This run uses the ASAP7 PDK with modified .lib files. The gates' delay, capacitance and power values were changed, so the results differ from those of the original ASAP7. The other PDK files (.lef, .gds, wire RC) are unchanged.

## config.mk

```make
export PLATFORM = asap7
export DESIGN_NAME = cpu_core_mc
export DESIGN_NICKNAME = d
export VERILOG_FILES = /design/src/rtl/cpu_pkg.sv /design/src/rtl/cpu_regfile_mc.sv /design/src/rtl/cpu_core_mc.sv
export SDC_FILE = /design/constraint.sdc
export NUM_CORES = 2
export LEC_CHECK = 0
export ABC_AREA = 1
export BUFFER_PORTS_ARGS = -buffer_cell BUFx4_ASAP7_75t_R
export CELL_PAD_IN_SITES_DETAIL_PLACEMENT = 0
export CELL_PAD_IN_SITES_GLOBAL_PLACEMENT = 1
export CORE_UTILIZATION = 42
export CORNER = TC
export CTS_BUF_LIST = BUFx16f_ASAP7_75t_R
export CTS_CLUSTER_SIZE = 24
export DETAILED_ROUTE_END_ITERATION = 6
export PLACE_DENSITY = 0.7
export SYNTH_ARGS = -nofsm -noshare
export SYNTH_HDL_FRONTEND = slang
export SYNTH_SLANG_ARGS = --single-unit
export TC_NLDM_LIB_FILES = /design/modified/asap7sc7p5t_AO_RVT_TT_nldm_211120.lib /design/modified/asap7sc7p5t_INVBUF_RVT_TT_nldm_220122.lib /design/modified/asap7sc7p5t_OA_RVT_TT_nldm_211120.lib /design/modified/asap7sc7p5t_SIMPLE_RVT_TT_nldm_211120.lib /design/modified/asap7sc7p5t_SEQ_RVT_TT_nldm_220123.lib
```

## constraint.sdc

```tcl
# times in ps, capacitances in fF
create_clock -name clock -period 1050 [get_ports clock]
set_input_delay 157.5 -clock clock [delete_from_list [all_inputs] [get_ports clock]]
set_output_delay 157.5 -clock clock [all_outputs]
set_load 1 [all_outputs]
```

## src/rtl/cpu_pkg.sv

```systemverilog
// Shared definitions for the multi-cycle CPU core: opcodes, FSM encoding, field layout.
package cpu_pkg;

  typedef enum logic [3:0] {
    OpNop  = 4'h0,
    OpAdd  = 4'h1,
    OpSub  = 4'h2,
    OpAnd  = 4'h3,
    OpOr   = 4'h4,
    OpXor  = 4'h5,
    OpShl  = 4'h6,
    OpShr  = 4'h7,
    OpLdi  = 4'h8,
    OpLd   = 4'h9,
    OpSt   = 4'hA,
    OpIn   = 4'hB,
    OpOut  = 4'hC,
    OpBeq  = 4'hD,
    OpJmp  = 4'hE,
    OpHalt = 4'hF
  } op_e;

  localparam logic [2:0] ST_LOAD     = 3'd0;
  localparam logic [2:0] ST_FETCH    = 3'd1;
  localparam logic [2:0] ST_EXEC     = 3'd2;
  localparam logic [2:0] ST_MEM_WAIT = 3'd3;
  localparam logic [2:0] ST_IO_WAIT  = 3'd4;
  localparam logic [2:0] ST_HALT     = 3'd5;

  localparam int unsigned IRQ_VEC_DEFAULT = 1;

  // Instruction layout, msb to lsb: op(4) | rd | rs0 | rs1
  function automatic int unsigned ins_bits(input int unsigned szb_reg);
    return 4 + 3 * szb_reg;
  endfunction

  function automatic int unsigned rd_lsb(input int unsigned szb_reg);
    return 2 * szb_reg;
  endfunction

  function automatic int unsigned rs0_lsb(input int unsigned szb_reg);
    return szb_reg;
  endfunction

endpackage

```

## src/rtl/cpu_regfile_mc.sv

```systemverilog
// Data register file: two asynchronous read ports, one synchronous write port.
module cpu_regfile_mc
  import cpu_pkg::*;
#(
  parameter int unsigned BIT_DATA = 8,
  parameter int unsigned SZB_REG  = 4
) (
  input  logic                clock,
  input  logic                reset,
  input  logic [SZB_REG-1:0]  raddr_a,
  input  logic [SZB_REG-1:0]  raddr_b,
  output logic [BIT_DATA-1:0] rdata_a,
  output logic [BIT_DATA-1:0] rdata_b,
  input  logic                we,
  input  logic [SZB_REG-1:0]  waddr,
  input  logic [BIT_DATA-1:0] wdata
);

  logic [BIT_DATA-1:0] regs_q [2**SZB_REG];

  always_ff @(posedge clock or negedge reset) begin
    if (!reset) begin
      for (int i = 0; i < 2**SZB_REG; i++) begin
        regs_q[i] <= '0;
      end
    end else if (we) begin
      regs_q[waddr] <= wdata;
    end
  end

  assign rdata_a = regs_q[raddr_a];
  assign rdata_b = regs_q[raddr_b];

endmodule

```

## src/rtl/cpu_core_mc.sv

```systemverilog
// Multi-cycle CPU core with RAM/IO valid-ack handshakes and a program-load port.
// Optional interrupt support is enabled by defining CPU_CORE_IRQ_EN.
module cpu_core_mc
  import cpu_pkg::*;
#(
  parameter int unsigned BIT_DATA = 8,
  parameter int unsigned SZB_REG  = 4,
  parameter int unsigned SZB_INS  = 6,
  parameter int unsigned SZB_RAM  = 8
`ifdef CPU_CORE_IRQ_EN
  ,
  parameter int unsigned IRQ_VEC  = IRQ_VEC_DEFAULT
`endif
) (
  input  logic                   clock,
  input  logic                   reset,
`ifdef CPU_CORE_IRQ_EN
  input  logic                   irq,
`endif
  input  logic                   prog_mode,
  input  logic                   prog_we,
  input  logic [SZB_INS-1:0]     prog_addr,
  input  logic [4+3*SZB_REG-1:0] prog_data,
  input  logic [BIT_DATA-1:0]    io_din,
  input  logic                   io_in_valid,
  output logic                   io_in_ready,
  output logic [BIT_DATA-1:0]    io_dout,
  output logic                   io_out_valid,
  output logic                   ram_req,
  output logic                   ram_we,
  output logic [SZB_RAM-1:0]     ram_addr,
  output logic [BIT_DATA-1:0]    ram_d,
  input  logic                   ram_ack,
  input  logic [BIT_DATA-1:0]    ram_q,
  output logic                   halted,
  output logic [SZB_INS-1:0]     pc_out
);

  localparam int unsigned BIT_INS = ins_bits(SZB_REG);
  localparam int unsigned RD_LSB  = rd_lsb(SZB_REG);
  localparam int unsigned RS0_LSB = rs0_lsb(SZB_REG);

  logic [BIT_INS-1:0]  imem [2**SZB_INS];

  logic [2:0]          state_q, state_d;
  logic [SZB_INS-1:0]  pc_q, pc_d, ir_pc_q, ir_pc_d;
  logic [BIT_INS-1:0]  ir_q, ir_d;
  logic [BIT_DATA-1:0] io_dout_q, io_dout_d;
  logic                io_out_valid_q, io_out_valid_d;
  logic                ram_req_q, ram_req_d, ram_we_q, ram_we_d;
  logic [SZB_RAM-1:0]  ram_addr_q, ram_addr_d;
  logic [BIT_DATA-1:0] ram_d_q, ram_d_d;
`ifdef CPU_CORE_IRQ_EN
  logic [SZB_INS-1:0]  epc_q, epc_d;
  logic                in_service_q, in_service_d;
`endif

  op_e                 op;
  logic [SZB_REG-1:0]  rd, rs0, rs1;
  logic [2*SZB_REG-1:0] imm;
  logic [SZB_INS-1:0]  off_ext;
  logic                is_beq;

  logic [SZB_REG-1:0]  raddr_a, raddr_b;
  logic [BIT_DATA-1:0] rdata_a, rdata_b;
  logic                rf_we;
  logic [BIT_DATA-1:0] rf_wdata, alu_y;

  assign op      = op_e'(ir_q[BIT_INS-1 -: 4]);
  assign rd      = ir_q[RD_LSB +: SZB_REG];
  assign rs0     = ir_q[RS0_LSB +: SZB_REG];
  assign rs1     = ir_q[0 +: SZB_REG];
  assign imm     = {rs0, rs1};
  assign off_ext = {{(SZB_INS-SZB_REG){rs1[SZB_REG-1]}}, rs1};

  // BEQ compares R[rd] with R[rs0], so the read ports shift by one field.
  assign is_beq  = (op == OpBeq);
  assign raddr_a = is_beq ? rd  : rs0;
  assign raddr_b = is_beq ? rs0 : rs1;

  cpu_regfile_mc #(
    .BIT_DATA(BIT_DATA),
    .SZB_REG (SZB_REG)
  ) u_regfile (
    .clock  (clock),
    .reset  (reset),
    .raddr_a(raddr_a),
    .raddr_b(raddr_b),
    .rdata_a(rdata_a),
    .rdata_b(rdata_b),
    .we     (rf_we),
    .waddr  (rd),
    .wdata  (rf_wdata)
  );

  always_comb begin
    alu_y = '0;
    case (op)
      OpAdd:   alu_y = rdata_a + rdata_b;
      OpSub:   alu_y = rdata_a - rdata_b;
      OpAnd:   alu_y = rdata_a & rdata_b;
      OpOr:    alu_y = rdata_a | rdata_b;
      OpXor:   alu_y = rdata_a ^ rdata_b;
      OpShl:   alu_y = rdata_a << 1;
      OpShr:   alu_y = rdata_a >> 1;
      OpLdi:   alu_y = BIT_DATA'(imm);
      default: alu_y = '0;
    endcase
  end

  always_comb begin
    state_d        = state_q;
    pc_d           = pc_q;
    ir_d           = ir_q;
    ir_pc_d        = ir_pc_q;
    io_dout_d      = io_dout_q;
    io_out_valid_d = 1'b0;
    ram_req_d      = ram_req_q;
    ram_we_d       = ram_we_q;
    ram_addr_d     = ram_addr_q;
    ram_d_d        = ram_d_q;
    rf_we          = 1'b0;
    rf_wdata       = alu_y;
    io_in_ready    = 1'b0;
`ifdef CPU_CORE_IRQ_EN
    epc_d          = epc_q;
    in_service_d   = in_service_q;
`endif
    case (state_q)
      ST_FETCH: begin
        if (prog_mode) begin
          state_d = ST_LOAD;
        end
`ifdef CPU_CORE_IRQ_EN
        else if (irq && !in_service_q) begin
          // Redirect only; the vector is fetched on the next cycle.
          epc_d        = pc_q;
          pc_d         = SZB_INS'(IRQ_VEC);
          in_service_d = 1'b1;
        end
`endif
        else begin
          ir_d    = imem[pc_q];
          ir_pc_d = pc_q;
          pc_d    = pc_q + SZB_INS'(1);
          state_d = ST_EXEC;
        end
      end
      ST_EXEC: begin
        state_d = ST_FETCH;
        unique case (op)
          OpNop: begin
`ifdef CPU_CORE_IRQ_EN
            if (rd == SZB_REG'(1)) begin
              pc_d         = epc_q;
              in_service_d = 1'b0;
            end
`endif
          end
          OpAdd, OpSub, OpAnd, OpOr, OpXor, OpShl, OpShr, OpLdi: rf_we = 1'b1;
          OpLd: begin
            ram_req_d  = 1'b1;
            ram_we_d   = 1'b0;
            ram_addr_d = SZB_RAM'(rdata_a);
            state_d    = ST_MEM_WAIT;
          end
          OpSt: begin
            ram_req_d  = 1'b1;
            ram_we_d   = 1'b1;
            ram_addr_d = SZB_RAM'(rdata_a);
            ram_d_d    = rdata_b;
            state_d    = ST_MEM_WAIT;
          end
          OpIn:  state_d = ST_IO_WAIT;
          OpOut: begin
            io_dout_d      = rdata_a;
            io_out_valid_d = 1'b1;
          end
          OpBeq: begin
            if (rdata_a == rdata_b) pc_d = ir_pc_q + off_ext;
          end
          OpJmp:  pc_d    = SZB_INS'(imm);
          OpHalt: state_d = ST_HALT;
        endcase
      end
      ST_MEM_WAIT: begin
        if (ram_ack) begin
          ram_req_d = 1'b0;
          state_d   = ST_FETCH;
          if (!ram_we_q) begin
            rf_we    = 1'b1;
            rf_wdata = ram_q;
          end
        end
      end
      ST_IO_WAIT: begin
        io_in_ready = 1'b1;
        if (io_in_valid) begin
          rf_we    = 1'b1;
          rf_wdata = io_din;
          state_d  = ST_FETCH;
        end
      end
      ST_HALT: begin
        if (prog_mode) begin
          state_d = ST_LOAD;
        end
`ifdef CPU_CORE_IRQ_EN
        else if (irq && !in_service_q) begin
          epc_d        = pc_q;
          pc_d         = SZB_INS'(IRQ_VEC);
          in_service_d = 1'b1;
          state_d      = ST_FETCH;
        end
`endif
      end
      ST_LOAD: begin
        if (!prog_mode) begin
          pc_d    = '0;
          state_d = ST_FETCH;
`ifdef CPU_CORE_IRQ_EN
          in_service_d = 1'b0;
`endif
        end
      end
      default: state_d = ST_FETCH;
    endcase
  end

  always_ff @(posedge clock or negedge reset) begin
    if (!reset) begin
      state_q        <= ST_FETCH;
      pc_q           <= '0;
      ir_q           <= '0;
      ir_pc_q        <= '0;
      io_dout_q      <= '0;
      io_out_valid_q <= 1'b0;
      ram_req_q      <= 1'b0;
      ram_we_q       <= 1'b0;
      ram_addr_q     <= '0;
      ram_d_q        <= '0;
`ifdef CPU_CORE_IRQ_EN
      epc_q          <= '0;
      in_service_q   <= 1'b0;
`endif
    end else begin
      state_q        <= state_d;
      pc_q           <= pc_d;
      ir_q           <= ir_d;
      ir_pc_q        <= ir_pc_d;
      io_dout_q      <= io_dout_d;
      io_out_valid_q <= io_out_valid_d;
      ram_req_q      <= ram_req_d;
      ram_we_q       <= ram_we_d;
      ram_addr_q     <= ram_addr_d;
      ram_d_q        <= ram_d_d;
`ifdef CPU_CORE_IRQ_EN
      epc_q          <= epc_d;
      in_service_q   <= in_service_d;
`endif
    end
  end

  // Instruction store survives reset so a program can rerun after it.
  always_ff @(posedge clock) begin
    if (state_q == ST_LOAD && prog_we) begin
      imem[prog_addr] <= prog_data;
    end
  end

  assign io_dout      = io_dout_q;
  assign io_out_valid = io_out_valid_q;
  assign ram_req      = ram_req_q;
  assign ram_we       = ram_we_q;
  assign ram_addr     = ram_addr_q;
  assign ram_d        = ram_d_q;
  assign halted       = (state_q == ST_HALT) || (state_q == ST_LOAD);
  assign pc_out       = pc_q;

endmodule
```

## asap7_excerpts/config.mk

```make
# Some lines of asap7/config.mk
# The design's config.mk overrides what is set with ?=.
export DONT_USE_CELLS          = *x1p*_ASAP7* *xp*_ASAP7*
export DONT_USE_CELLS          += SDF* ICG*
export IO_PLACER_H             ?= M4
export IO_PLACER_V             ?= M5
export MIN_ROUTING_LAYER       ?= M2
export MIN_CLK_ROUTING_LAYER   ?= M4
export MAX_ROUTING_LAYER       ?= M7
```

## asap7_excerpts/tech.lef

```lef
# Some lines of asap7/lef/asap7_tech_1x_201209.lef
LAYER M1
  TYPE ROUTING ;
  DIRECTION VERTICAL ;
  PITCH 0.036 ;
  WIDTH 0.018 ;
END M1
LAYER M2
  TYPE ROUTING ;
  DIRECTION HORIZONTAL ;
  WIDTH 0.018 ;
  PITCH 0.045 0.036 ;
END M2
LAYER M3
  TYPE ROUTING ;
  DIRECTION VERTICAL ;
  PITCH 0.036 ;
  WIDTH 0.018 ;
END M3
LAYER M4
  TYPE ROUTING ;
  DIRECTION HORIZONTAL ;
  PITCH 0.048 ;
  WIDTH 0.024 ;
END M4
LAYER M5
  TYPE ROUTING ;
  DIRECTION VERTICAL ;
  PITCH 0.048 ;
  WIDTH 0.024 ;
END M5
LAYER M6
  TYPE ROUTING ;
  DIRECTION HORIZONTAL ;
  PITCH 0.064 ;
  WIDTH 0.032 ;
END M6
LAYER M7
  TYPE ROUTING ;
  DIRECTION VERTICAL ;
  PITCH 0.064 ;
  WIDTH 0.032 ;
  TYPE ROUTING ;
  DIRECTION VERTICAL ;
END M7
# Some lines of asap7/lef/asap7sc7p5t_28_R_1x_220121a.lef
SITE asap7sc7p5t
  CLASS CORE ;
  SIZE 0.054 BY 0.270 ;
END asap7sc7p5t
```

## asap7_excerpts/setRC.tcl

```tcl
# Some lines of asap7/setRC.tcl
# kohm/um and fF/um, for estimates until the routed wires are extracted.
set_layer_rc -layer M2 -resistance 4.62311E-02 -capacitance 1.84542E-01
set_layer_rc -layer M3 -resistance 3.63251E-02 -capacitance 1.53955E-01
set_layer_rc -layer M4 -resistance 2.03083E-02 -capacitance 1.89434E-01
set_layer_rc -layer M5 -resistance 1.93005E-02 -capacitance 1.71593E-01
set_layer_rc -layer M6 -resistance 1.18619E-02 -capacitance 1.76146E-01
set_layer_rc -layer M7 -resistance 1.25311E-02 -capacitance 1.47030E-01
set_wire_rc -signal -resistance 3.23151E-02 -capacitance 1.73323E-01
set_wire_rc -clock -resistance 5.13971E-02 -capacitance 1.44549E-01
```

## asap7_excerpts/modified/cells.lib

```liberty
/* Modified .lib (not the original ASAP7 values) */
/* An excerpt, not the whole library; the values are the modified ones that the flow read. Cells:
   for some kinds of gate, the type with the most total area after synthesis. Some cells of the
   worst setup path after synthesis are included. Some of that path's arcs have their delay table,
   with only the index points near the path's slews and loads. Where several tables fit an arc's
   edges, the slowest sets its delay; tables that set no delay on this path are left out. Further
   tables are examples, with their first few index points only. Units and nominal conditions, the
   same in each file, are given once. Everything else is left out. */
/* /design/modified/asap7sc7p5t_AO_RVT_TT_nldm_211120.lib (modified) */
library (asap7sc7p5t_AO_RVT_TT_nldm_211120) {
  delay_model : table_lookup;
  capacitive_load_unit (1,ff);
  leakage_power_unit : "1pW";
  time_unit : "1ps";
  voltage_unit : "1V";
  nom_voltage : 0.7;
  lu_table_template (delay_template_7x7_x1) {
    variable_1 : input_net_transition;
    variable_2 : total_output_net_capacitance;
  }
  power_lut_template (power_template_7x7_x1) {
    variable_1 : input_transition_time;
    variable_2 : total_output_net_capacitance;
  }
  cell (AO21x1_ASAP7_75t_R) {
    area : 0.08748;
    leakage_power () {
      value : 146.813;
    }
    pin (Y) {
      direction : output;
      function : "(A1 * A2) + (B)";
      internal_power () {
        related_pin : "B";
        when : "(!A1 * !A2)";
        rise_power (power_template_7x7_x1) {
          index_1 ("5, 10, 20");
          index_2 ("0.72, 1.44");
          values ( \
            "0.0697397, 0.0725369", \
            "0.0668693, 0.0695085", \
            "0.0640568, 0.0662812" \
          );
        }
      }
    }
    pin (A1) {
      direction : input;
      capacitance : 0.717272;
      rise_capacitance : 0.717272;
      fall_capacitance : 0.706248;
    }
    pin (A2) {
      direction : input;
      capacitance : 0.735326;
      rise_capacitance : 0.735326;
      fall_capacitance : 0.734797;
    }
    pin (B) {
      direction : input;
      capacitance : 0.736251;
      rise_capacitance : 0.728218;
      fall_capacitance : 0.736251;
    }
  }
  cell (AOI21x1_ASAP7_75t_R) {
    area : 0.11664;
    pin (Y) {
      direction : output;
      function : "(!A1 * !B) + (!A2 * !B)";
      timing () {
        related_pin : "A2";
        timing_sense : negative_unate;
        timing_type : combinational;
        cell_rise (delay_template_7x7_x1) {
          index_1 ("10, 20");
          index_2 ("0.72, 1.44, 2.88, 5.76");
          values ( \
            "13.9496, 17.3864, 24.116, 37.5349", \
            "16.9396, 20.6036, 27.3806, 40.7936" \
          );
        }
      }
    }
    pin (A1) {
      direction : input;
      capacitance : 1.43515;
      rise_capacitance : 1.41749;
      fall_capacitance : 1.43515;
    }
    pin (A2) {
      direction : input;
      capacitance : 1.24264;
      rise_capacitance : 1.24264;
      fall_capacitance : 1.24158;
    }
    pin (B) {
      direction : input;
      capacitance : 1.46334;
      rise_capacitance : 1.46334;
      fall_capacitance : 1.4608;
    }
  }
}
/* /design/modified/asap7sc7p5t_INVBUF_RVT_TT_nldm_220122.lib (modified) */
library (asap7sc7p5t_INVBUF_RVT_TT_nldm_211120) {
  lu_table_template (delay_template_7x7_x1) {
    variable_1 : input_net_transition;
    variable_2 : total_output_net_capacitance;
  }
  cell (BUFx12f_ASAP7_75t_R) {
    area : 0.26244;
    pin (Y) {
      direction : output;
      function : "A";
      timing () {
        related_pin : "A";
        timing_sense : positive_unate;
        timing_type : combinational;
        cell_fall (delay_template_7x7_x1) {
          index_1 ("5, 10, 20, 40");
          index_2 ("5.76, 11.52, 23.04");
          values ( \
            "20.3164, 23.267, 28.189", \
            "22.6517, 25.6104, 30.5566", \
            "27.0281, 29.9759, 34.8879", \
            "34.486, 37.5311, 42.5789" \
          );
        }
      }
    }
    pin (A) {
      direction : input;
      capacitance : 2.74117;
      rise_capacitance : 2.74117;
      fall_capacitance : 2.73945;
    }
  }
  cell (BUFx2_ASAP7_75t_R) {
    area : 0.0729;
    leakage_power () {
      value : 282.402;
    }
    pin (Y) {
      direction : output;
      function : "A";
    }
    pin (A) {
      direction : input;
      capacitance : 0.625106;
      rise_capacitance : 0.625106;
      fall_capacitance : 0.625049;
    }
  }
  cell (INVx1_ASAP7_75t_R) {
    area : 0.04374;
    leakage_power () {
      value : 123.293;
    }
    pin (Y) {
      direction : output;
      function : "!A";
      timing () {
        related_pin : "A";
        timing_sense : negative_unate;
        timing_type : combinational;
        cell_rise (delay_template_7x7_x1) {
          index_1 ("10, 20, 40");
          index_2 ("0.72, 1.44, 2.88");
          values ( \
            "12.4401, 16.6107, 24.7574", \
            "16.5783, 21.8341, 30.2654", \
            "22.4366, 29.599, 40.3776" \
          );
        }
      }
    }
    pin (A) {
      direction : input;
      capacitance : 0.68812;
      rise_capacitance : 0.68812;
      fall_capacitance : 0.687808;
    }
  }
}
/* /design/modified/asap7sc7p5t_OA_RVT_TT_nldm_211120.lib (modified) */
library (asap7sc7p5t_OA_RVT_TT_nldm_211120) {
  lu_table_template (delay_template_7x7_x1) {
    variable_1 : input_net_transition;
    variable_2 : total_output_net_capacitance;
  }
  power_lut_template (power_template_7x7_x1) {
    variable_1 : input_transition_time;
    variable_2 : total_output_net_capacitance;
  }
  cell (OA21x2_ASAP7_75t_R) {
    area : 0.10206;
    leakage_power () {
      value : 256.064;
    }
    pin (Y) {
      direction : output;
      function : "(A1 * B) + (A2 * B)";
      internal_power () {
        related_pin : "B";
        when : "(!A1 * A2)";
        rise_power (power_template_7x7_x1) {
          index_1 ("5, 10, 20");
          index_2 ("1.44, 2.88, 5.76");
          values ( \
            "0.147604, 0.154736, 0.161973", \
            "0.144457, 0.151375, 0.158796", \
            "0.140901, 0.144103, 0.152164" \
          );
        }
      }
    }
    pin (A1) {
      direction : input;
      capacitance : 0.743277;
      rise_capacitance : 0.733174;
      fall_capacitance : 0.743277;
    }
    pin (A2) {
      direction : input;
      capacitance : 0.783754;
      rise_capacitance : 0.782458;
      fall_capacitance : 0.783754;
    }
    pin (B) {
      direction : input;
      capacitance : 0.767356;
      rise_capacitance : 0.767356;
      fall_capacitance : 0.757249;
    }
  }
  cell (OAI21x1_ASAP7_75t_R) {
    area : 0.11664;
    pin (Y) {
      direction : output;
      function : "(!A1 * !A2) + (!B)";
      timing () {
        related_pin : "A1";
        timing_sense : negative_unate;
        timing_type : combinational;
        cell_rise (delay_template_7x7_x1) {
          index_1 ("20, 40");
          index_2 ("0.72, 1.44");
          values ( \
            "16.1948, 19.4648", \
            "21.0525, 25.3687" \
          );
        }
      }
    }
    pin (A1) {
      direction : input;
      capacitance : 1.49062;
      rise_capacitance : 1.49062;
      fall_capacitance : 1.47005;
    }
    pin (A2) {
      direction : input;
      capacitance : 1.27635;
      rise_capacitance : 1.27635;
      fall_capacitance : 1.27625;
    }
    pin (B) {
      direction : input;
      capacitance : 1.67592;
      rise_capacitance : 1.67306;
      fall_capacitance : 1.67592;
    }
  }
}
/* /design/modified/asap7sc7p5t_SIMPLE_RVT_TT_nldm_211120.lib (modified) */
library (asap7sc7p5t_SIMPLE_RVT_TT_nldm_211120) {
  lu_table_template (delay_template_7x7_x1) {
    variable_1 : input_net_transition;
    variable_2 : total_output_net_capacitance;
  }
  cell (AND3x1_ASAP7_75t_R) {
    area : 0.08748;
    leakage_power () {
      value : 142.072;
    }
    pin (Y) {
      direction : output;
      function : "(A * B * C)";
      timing () {
        related_pin : "A";
        timing_sense : positive_unate;
        timing_type : combinational;
        cell_rise (delay_template_7x7_x1) {
          index_1 ("5, 10, 20");
          index_2 ("0.72, 1.44");
          values ( \
            "30.0074, 35.1893", \
            "31.7826, 37.0293", \
            "35.7092, 40.805" \
          );
        }
      }
    }
    pin (A) {
      direction : input;
      capacitance : 0.678218;
      rise_capacitance : 0.677467;
      fall_capacitance : 0.678218;
    }
    pin (B) {
      direction : input;
      capacitance : 0.635967;
      rise_capacitance : 0.635967;
      fall_capacitance : 0.622266;
    }
    pin (C) {
      direction : input;
      capacitance : 0.635133;
      rise_capacitance : 0.635133;
      fall_capacitance : 0.620169;
    }
  }
  cell (FAx1_ASAP7_75t_R) {
    area : 0.20412;
    leakage_power () {
      value : 303.43;
    }
    pin (CON) {
      direction : output;
      function : "(!A * !B) + (!A * !CI) + (!B * !CI)";
      timing () {
        related_pin : "CI";
        timing_sense : negative_unate;
        timing_type : combinational;
        when : "(A * !B)";
        cell_fall (delay_template_7x7_x1) {
          index_1 ("20, 40, 80");
          index_2 ("0.72, 1.44, 2.88");
          values ( \
            "23.7955, 29.2309, 39.9295", \
            "30.7964, 37.3954, 48.0864", \
            "40.2275, 48.823, 63.0675" \
          );
        }
      }
    }
    pin (SN) {
      direction : output;
      function : "(A * B * !CI) + (A * !B * CI) + (!A * B * CI) + (!A * !B * !CI)";
    }
    pin (A) {
      direction : input;
      capacitance : 1.64426;
      rise_capacitance : 1.64096;
      fall_capacitance : 1.64426;
    }
    pin (B) {
      direction : input;
      capacitance : 1.79704;
      rise_capacitance : 1.79627;
      fall_capacitance : 1.79704;
    }
    pin (CI) {
      direction : input;
      capacitance : 1.34501;
      rise_capacitance : 1.34307;
      fall_capacitance : 1.34501;
    }
  }
  cell (NAND2x1_ASAP7_75t_R) {
    area : 0.08748;
    leakage_power () {
      value : 177.909;
    }
    pin (Y) {
      direction : output;
      function : "(!A) + (!B)";
      timing () {
        related_pin : "A";
        timing_sense : negative_unate;
        timing_type : combinational;
        cell_rise (delay_template_7x7_x1) {
          index_1 ("5, 10, 20");
          index_2 ("0.72, 1.44, 2.88");
          values ( \
            "16.4996, 21.2127, 30.4053", \
            "19.2271, 24.0949, 33.2568", \
            "25.0436, 29.8197, 39.0951" \
          );
        }
      }
    }
    pin (A) {
      direction : input;
      capacitance : 1.14861;
      rise_capacitance : 1.14861;
      fall_capacitance : 1.10661;
    }
    pin (B) {
      direction : input;
      capacitance : 1.14878;
      rise_capacitance : 1.14706;
      fall_capacitance : 1.14878;
    }
  }
  cell (NOR2x1_ASAP7_75t_R) {
    area : 0.08748;
    leakage_power () {
      value : 118.17;
    }
    pin (Y) {
      direction : output;
      function : "(!A * !B)";
      timing () {
        related_pin : "B";
        timing_sense : negative_unate;
        timing_type : combinational;
        cell_fall (delay_template_7x7_x1) {
          index_1 ("10, 20, 40, 80");
          index_2 ("0.72, 1.44, 2.88, 5.76");
          values ( \
            "15.2223, 19.3901, 27.6273, 43.3082", \
            "19.6259, 24.9213, 33.3766, 49.2223", \
            "25.6675, 32.885, 44.0232, 61.1416", \
            "33.9165, 43.6136, 58.9754, 81.8204" \
          );
        }
      }
    }
    pin (A) {
      direction : input;
      capacitance : 0.991346;
      rise_capacitance : 0.954106;
      fall_capacitance : 0.991346;
    }
    pin (B) {
      direction : input;
      capacitance : 1.00701;
      rise_capacitance : 1.00701;
      fall_capacitance : 1.00456;
    }
  }
  cell (OR2x2_ASAP7_75t_R) {
    area : 0.08748;
    pin (Y) {
      direction : output;
      function : "(A) + (B)";
      timing () {
        related_pin : "B";
        timing_sense : positive_unate;
        timing_type : combinational;
        cell_fall (delay_template_7x7_x1) {
          index_1 ("5, 10, 20, 40, 80");
          index_2 ("1.44, 2.88");
          values ( \
            "23.4224, 26.9655", \
            "24.8217, 28.3482", \
            "28.1414, 31.6685", \
            "34.2641, 37.8442", \
            "42.9047, 46.6446" \
          );
        }
      }
    }
    pin (A) {
      direction : input;
      capacitance : 0.450978;
      rise_capacitance : 0.440958;
      fall_capacitance : 0.450978;
    }
    pin (B) {
      direction : input;
      capacitance : 0.46348;
      rise_capacitance : 0.46348;
      fall_capacitance : 0.462408;
    }
  }
  cell (OR3x1_ASAP7_75t_R) {
    area : 0.08748;
    leakage_power () {
      value : 135.338;
    }
    pin (Y) {
      direction : output;
      function : "(A) + (B) + (C)";
    }
    pin (A) {
      direction : input;
      capacitance : 0.526443;
      rise_capacitance : 0.526443;
      fall_capacitance : 0.524577;
    }
    pin (B) {
      direction : input;
      capacitance : 0.492225;
      rise_capacitance : 0.482151;
      fall_capacitance : 0.492225;
    }
    pin (C) {
      direction : input;
      capacitance : 0.49248;
      rise_capacitance : 0.481466;
      fall_capacitance : 0.49248;
    }
  }
  cell (TIEHIx1_ASAP7_75t_R) {
    area : 0.04374;
    leakage_power () {
      value : 1.46431;
    }
    pin (H) {
      direction : output;
      function : "1";
    }
  }
  cell (XOR2x2_ASAP7_75t_R) {
    area : 0.16038;
    leakage_power () {
      value : 428.338;
    }
    pin (Y) {
      direction : output;
      function : "(A * !B) + (!A * B)";
      timing () {
        related_pin : "A";
        timing_sense : negative_unate;
        timing_type : combinational;
        when : "B";
        cell_fall (delay_template_7x7_x1) {
          index_1 ("20, 40");
          index_2 ("1.44, 2.88, 5.76");
          values ( \
            "48.7954, 53.5837, 61.8467", \
            "55.1133, 59.8896, 68.209" \
          );
        }
      }
    }
    pin (A) {
      direction : input;
      capacitance : 0.939254;
      rise_capacitance : 0.85593;
      fall_capacitance : 0.939254;
    }
    pin (B) {
      direction : input;
      capacitance : 0.991472;
      rise_capacitance : 0.991472;
      fall_capacitance : 0.983624;
    }
  }
}
/* /design/modified/asap7sc7p5t_SEQ_RVT_TT_nldm_220123.lib (modified) */
library (asap7sc7p5t_SEQ_RVT_TT_nldm_220123) {
  lu_table_template (delay_template_7x7) {
    variable_1 : input_net_transition;
    variable_2 : total_output_net_capacitance;
  }
  power_lut_template (passive_power_template_7x1) {
    variable_1 : input_transition_time;
  }
  cell (DFFASRHQNx1_ASAP7_75t_R) {
    area : 0.37908;
    pin (QN) {
      direction : output;
      function : "IQN";
      timing () {
        related_pin : "CLK";
        timing_sense : non_unate;
        timing_type : rising_edge;
        cell_rise (delay_template_7x7) {
          index_1 ("5, 10, 20");
          index_2 ("2.88, 5.76");
          values ( \
            "109.203, 132.903", \
            "112.107, 135.809", \
            "117.758, 141.451" \
          );
        }
      }
    }
    pin (CLK) {
      direction : input;
      capacitance : 0.444383;
      rise_capacitance : 0.444383;
      fall_capacitance : 0.442652;
    }
    pin (D) {
      direction : input;
      capacitance : 0.539212;
      rise_capacitance : 0.539212;
      fall_capacitance : 0.536405;
    }
    pin (RESETN) {
      direction : input;
      capacitance : 0.710198;
      rise_capacitance : 0.710198;
      fall_capacitance : 0.707831;
    }
    pin (SETN) {
      direction : input;
      capacitance : 1.03627;
      rise_capacitance : 1.03415;
      fall_capacitance : 1.03627;
    }
    ff (IQN,IQNN) {
      clear : "!SETN";
      clocked_on : "CLK";
      next_state : "!D";
      preset : "!RESETN";
    }
  }
  cell (DFFHQNx1_ASAP7_75t_R) {
    area : 0.2916;
    leakage_power () {
      value : 482.448;
    }
    pin (QN) {
      direction : output;
      function : "IQN";
    }
    pin (CLK) {
      direction : input;
      capacitance : 0.455747;
      rise_capacitance : 0.455488;
      fall_capacitance : 0.455747;
      internal_power () {
        when : "(!D * !QN)";
        fall_power (passive_power_template_7x1) {
          index_1 ("5, 10, 20");
          values ( \
            "0.573837, 0.570405, 0.564506" \
          );
        }
      }
    }
    pin (D) {
      direction : input;
      capacitance : 0.536469;
      rise_capacitance : 0.536469;
      fall_capacitance : 0.533478;
    }
    ff (IQN,IQNN) {
      clocked_on : "CLK";
      next_state : "!D";
    }
  }
}
```

# results with the modified .lib
The excerpt's cells in the synthesized netlist
Cells by type: DFFHQNx1 (count 1024, area 298.598 sq um); AO21x1 (count 1473, area 128.858 sq um); DFFASRHQNx1 (count 186, area 70.509 sq um); OA21x2 (count 551, area 56.235 sq um); NOR2x1 (count 635, area 55.550 sq um); NAND2x1 (count 604, area 52.838 sq um); BUFx2 (count 640, area 46.656 sq um); OAI21x1 (count 295, area 34.409 sq um); AND3x1 (count 309, area 27.031 sq um); INVx1 (count 407, area 17.802 sq um); OR3x1 (count 149, area 13.035 sq um); AOI21x1 (count 88, area 10.264 sq um); BUFx12f (count 7, area 1.837 sq um); OR2x2 (count 16, area 1.400 sq um); FAx1 (count 5, area 1.021 sq um); XOR2x2 (count 6, area 0.962 sq um); TIEHIx1 (count 1, area 0.044 sq um); types not in the excerpt (26) (count 628, area 69.153 sq um); total (count 7024, area 886.202 sq um).

Cell delays on the worst setup path before layout
OpenSTA, ideal clock, no wires.

Kind: register -> register. Clock arrival at the launching flip-flop: 0.0 ps.

Arc by arc: DFFASRHQNx1 (pins CLK->QN, transitions rise->rise, input transition 0.0 ps, load 4.53 fF, cell delay 119.8 ps, arrival at the output 119.8 ps); INVx2 (pins A->Y, transitions rise->fall, input transition 89.0 ps, load 1.07 fF, cell delay 21.8 ps, arrival at the output 141.6 ps); OR2x2 (pins B->Y, transitions fall->fall, input transition 27.1 ps, load 1.41 fF, cell delay 30.2 ps, arrival at the output 171.9 ps); BUFx6f (pins A->Y, transitions fall->fall, input transition 13.1 ps, load 6.75 fF, cell delay 27.1 ps, arrival at the output 198.9 ps); OR2x2 (pins B->Y, transitions fall->fall, input transition 15.5 ps, load 2.74 fF, cell delay 29.8 ps, arrival at the output 228.8 ps); BUFx12f (pins A->Y, transitions fall->fall, input transition 16.0 ps, load 13.84 fF, cell delay 29.2 ps, arrival at the output 258.0 ps); BUFx12f (pins A->Y, transitions fall->fall, input transition 17.2 ps, load 11.20 fF, cell delay 28.6 ps, arrival at the output 286.6 ps); OAI21x1 (pins A2->Y, transitions fall->rise, input transition 15.1 ps, load 1.36 fF, cell delay 16.8 ps, arrival at the output 303.4 ps); BUFx3 (pins A->Y, transitions rise->rise, input transition 39.8 ps, load 11.71 fF, cell delay 50.6 ps, arrival at the output 354.0 ps); BUFx4f (pins A->Y, transitions rise->rise, input transition 48.1 ps, load 9.50 fF, cell delay 44.2 ps, arrival at the output 398.1 ps); NOR2x1 (pins B->Y, transitions rise->fall, input transition 32.0 ps, load 1.47 fF, cell delay 29.9 ps, arrival at the output 428.0 ps); OAI21x1 (pins A1->Y, transitions fall->rise, input transition 38.8 ps, load 1.01 fF, cell delay 22.4 ps, arrival at the output 450.5 ps); (+2 left out); INVx1 (pins A->Y, transitions rise->fall, input transition 44.4 ps, load 0.46 fF, cell delay 17.2 ps, arrival at the output 526.9 ps); OR2x2 (pins B->Y, transitions fall->fall, input transition 18.9 ps, load 1.45 fF, cell delay 27.8 ps, arrival at the output 554.7 ps); INVx1 (pins A->Y, transitions fall->rise, input transition 12.1 ps, load 1.34 fF, cell delay 17.1 ps, arrival at the output 571.8 ps); FAx1 (pins CI->CON, transitions rise->fall, input transition 21.8 ps, load 2.86 fF, cell delay 40.5 ps, arrival at the output 612.3 ps); MAJx2 (pins B->Y, transitions fall->fall, input transition 80.5 ps, load 1.24 fF, cell delay 61.3 ps, arrival at the output 673.6 ps); AOI21x1 (pins A2->Y, transitions fall->rise, input transition 16.5 ps, load 2.13 fF, cell delay 22.7 ps, arrival at the output 696.3 ps); XOR2x2 (pins A->Y, transitions rise->fall, input transition 35.7 ps, load 1.00 fF, cell delay 52.3 ps, arrival at the output 748.6 ps); NOR2x1 (pins B->Y, transitions fall->rise, input transition 17.2 ps, load 0.53 fF, cell delay 17.9 ps, arrival at the output 766.5 ps); OR3x1 (pins A->Y, transitions rise->rise, input transition 26.8 ps, load 1.24 fF, cell delay 22.0 ps, arrival at the output 788.6 ps); AOI21x1 (pins A2->Y, transitions rise->fall, input transition 14.9 ps, load 8.83 fF, cell delay 40.1 ps, arrival at the output 828.7 ps); BUFx4f (pins A->Y, transitions fall->fall, input transition 105.2 ps, load 12.76 fF, cell delay 64.3 ps, arrival at the output 893.0 ps); OAI21x1 (pins A2->Y, transitions fall->rise, input transition 35.7 ps, load 0.54 fF, cell delay 17.4 ps, arrival at the output 910.4 ps).

Data arrival time: 910.4 ps. Data required time: 1005.3 ps. Slack: 94.9 ps.

# results with the modified .lib
==> impl_metrics.tcl <==
set metrics [dict create \
    grt_pass1_vias 52605 \
    detailed_place_hpwl_um 14200 \
    crit_family "simple AND/OR/NAND/NOR gates" \
    ys_top_cells_by_area "DFFHQNx1, AO21x1, DFFASRHQNx1" \
    ios 79 \
    synth.avg_cell_area_sq_um 0.126 \
    cts.sinks 1210 \
    wl_m3_um 11200 \
    yosysTopAreaCell "DFFHQNx1" \
    netlist_area_sq_um 886 \
    htree_levels 2 \
    wl_m2_um 9560 \
    path_class "reg -> reg" \
    drtAntennaViolNets 0 \
    fp.coreArea_sq_mm 0.00209 \
    cts_inserted_buffers 60 \
    ys.flop_type "DFFHQNx1" \
    finish.instance_area_sq_um 902 \
    max_slew.worst_pin.slew_ps 268 \
    cp.buffers_inverters 5 \
    vias_per_cell 8.49 \
    synth_cells 7024 \
    crit_path_start_kind "register" \
    ir_drop_uv 3210 \
    post_cts_resized 0 \
    ys_ff_latch 1210 \
    synth-async-reset-ratio 0.154 \
    hold_ws_ps 37.7 \
    cpMostUsedCell "OAI21x1" \
    area_growth_pct 1.73 \
    relSlewSlack 0.161 \
    clockBufferDepth 3 \
    die_w_um 47.9 \
    grt_pass1_wl_um 33200 \
    finalHoldViolCount 0 \
    firstDrtPassIters 5 \
    wl_per_cell_um 3.16 \
    start_util 0.423 \
    cts-root-buf "BUFx16f" \
    placed_area_sq_um 878 \
    hold_class "in -> async" \
    fin_crit_ps 1010 \
    synth_warnings 1 \
    cts_tree "built" \
    port_buffers 78 \
    final_cell_mix "AO21x1, DFFHQNx1, NOR2x1" \
    final_common_cell "AO21x1" \
    crit_chain "INVx2, OR2x2, OR2x2, BUFx3, OAI21x1, BUFx6f, NOR2x1, OAI21x1, NOR2x1, OAI22x1, NAND2x2, NAND2x2, INVx2, NAND2x1, OAI21x1, AND2x2, OAI21x1, OR2x2, AOI21x1, BUFx3, OAI21x1" \
    max_stage_delay_ps 115 \
    pre_cts_ws_ps 69.6 \
    slowest_stage "DFFASRHQNx1" \
    rsz0062_at_grt "false" \
    grt_max_degree 91 \
    skew_ps 19.0 \
    crit_path_end_kind "register" \
    cp_max_fo 42 \
    synth_top_area_frac 0.337 \
    finalCritPeriodShare 0.962 \
    p_leak_uw 1.35 \
    num_vias 61869 \
    ys_seq_area_frac 0.417 \
    clock_latency_ps 132 \
    slew_viol_final 0 \
    die_h_um 47.9 \
    tns_ps 0 \
    drtIter0Drc 1290 \
    place_congestion 0.589 \
    yosysUniqueCellTypes 43 \
    status "completed" \
    drc 0 \
    top_layer "M6" \
    clkTransAtPathRegs_ps 22 \
    gr-total-overflow 0 \
    drive_above_1_share 0.189 \
    num-nets-final 6880 \
    dr_wl_m4_um 1950 \
    cp.required_ps 1139 \
    placementRows 169 \
    worst_slack_ps 40.4 \
    max_freq_mhz 990 \
    grt_use_total 0.115 \
    n_antenna_cell 0 \
    max_cap_violations 0 \
    dieArea_sq_mm 0.00230 \
    setup_viol_count_final 0 \
    power_density_mw_per_mm2 7070 \
    arrival_ps 1099 \
    finalWirelength_um 23000 \
]
## cell usage after synthesis (12+ instances only)
library cell,count
NAND2x1,604
OR5x1,43
AND2x2,275
NOR2x1,635
AO21x1,1473
OR3x1,149
BUFx2,640
OA211x2,70
AND3x1,309
OR2x2,16
AO221x1,25
AOI21x1,88
OAI22x1,69
OAI21x1,295
OR4x1,38
BUFx3,12
BUFx6f,22
DFFASRHQNx1,186
INVx1,407
OA21x2,551
DFFHQNx1,1024
OA22x2,17
## per-stage QoR
stage / power (uW) / utilization / instances
4_1_cts: 6380 / 0.430 / 7291
2_1_floorplan: 5090 / - / 7209
6_report: 6380 / 0.430 / 7291
3_5_place_dp: 5530 / 0.419 / 7191
3_3_place_gp: 5520 / 0.419 / 7191
5_1_grt: 6580 / 0.430 / 7291
## final timing paths
check	from	to	slack, ps	cells past startpoint
max	ir_q[13]	u_regfile.regs_q[62]	40	21
min	reset	u_regfile.regs_q[39]	38	2
max reg2reg	ir_q[13]	u_regfile.regs_q[62]	40	21
min reg2reg	imem[17][4]	imem[17][4]	108	2
max in group asynchronous	reset	io_dout[1]	824	3
min in group clock	ram_ack	ram_req	73	3
## worst register-to-register path: cells and delay by family, from the launching register on
kind	cells	stage delay, ps
AND/OR/NAND/NOR	9	421
buffers and inverters	5	235
AO/OA/AOI/OAI	7	202
flip-flops	1	115
## per-layer routing
metal	up-vias	track usage
M7	-	0
M6	0	0.000107
M5	6	0.0140
M4	202	0.0223
M3	3198	0.236
M2	35516	0.289
M1	22947	-
## state kept, by name (all words and copies together) (netlist names)
| register | count |
|---|---|
| ram_d | 8 |
| ram_req | 1 |
| state_q | 3 |
| ir_pc_q | 6 |
| ram_we | 1 |
| ir_q | 16 |
| io_dout | 8 |
| pc_out | 6 |
| u_regfile.regs_q | 128 |
| ram_addr | 8 |
| io_out_valid | 1 |
| imem | 1024 |
## cell families after synthesis
| family | share of synthesized area |
|---|---|
| xor+xnor | 0.00145 |
| flops | 0.417 |
| fa+ha+maj | 0.00130 |
| compound gates | 0.291 |
| simple gates | 0.209 |
| other cells | 0.0000494 |
| buf+inv | 0.0813 |
## final cells by class
class	instances	area, sq um
Multi-Input combinational cell	4710	445
Inverter	413	18.6
Sequential cell	1210	369
Tap cell	423	12.3
Clock buffer	62	19.9
Timing Repair Buffer	250	24.9
Clock inverter	37	3.60
Fill cell	10347	1190
Tie cell	186	8.14
## report_power, final
group | leakage [uW] | internal [uW] | total [uW] | switching, uW
clock | 0.0721 | 397 | 887 | 490
combinational | 0.746 | 1220 | 3320 | 2100
sequential | 0.529 | 1910 | 2170 | 261
## timing repair
item	CTS	global route
hold buffers	1	0
endpoints found under the hold margin	19	0
setup buffers	0	0
endpoints found under the setup margin	0	0
Note: power is estimated with default switching activity, not from simulation.
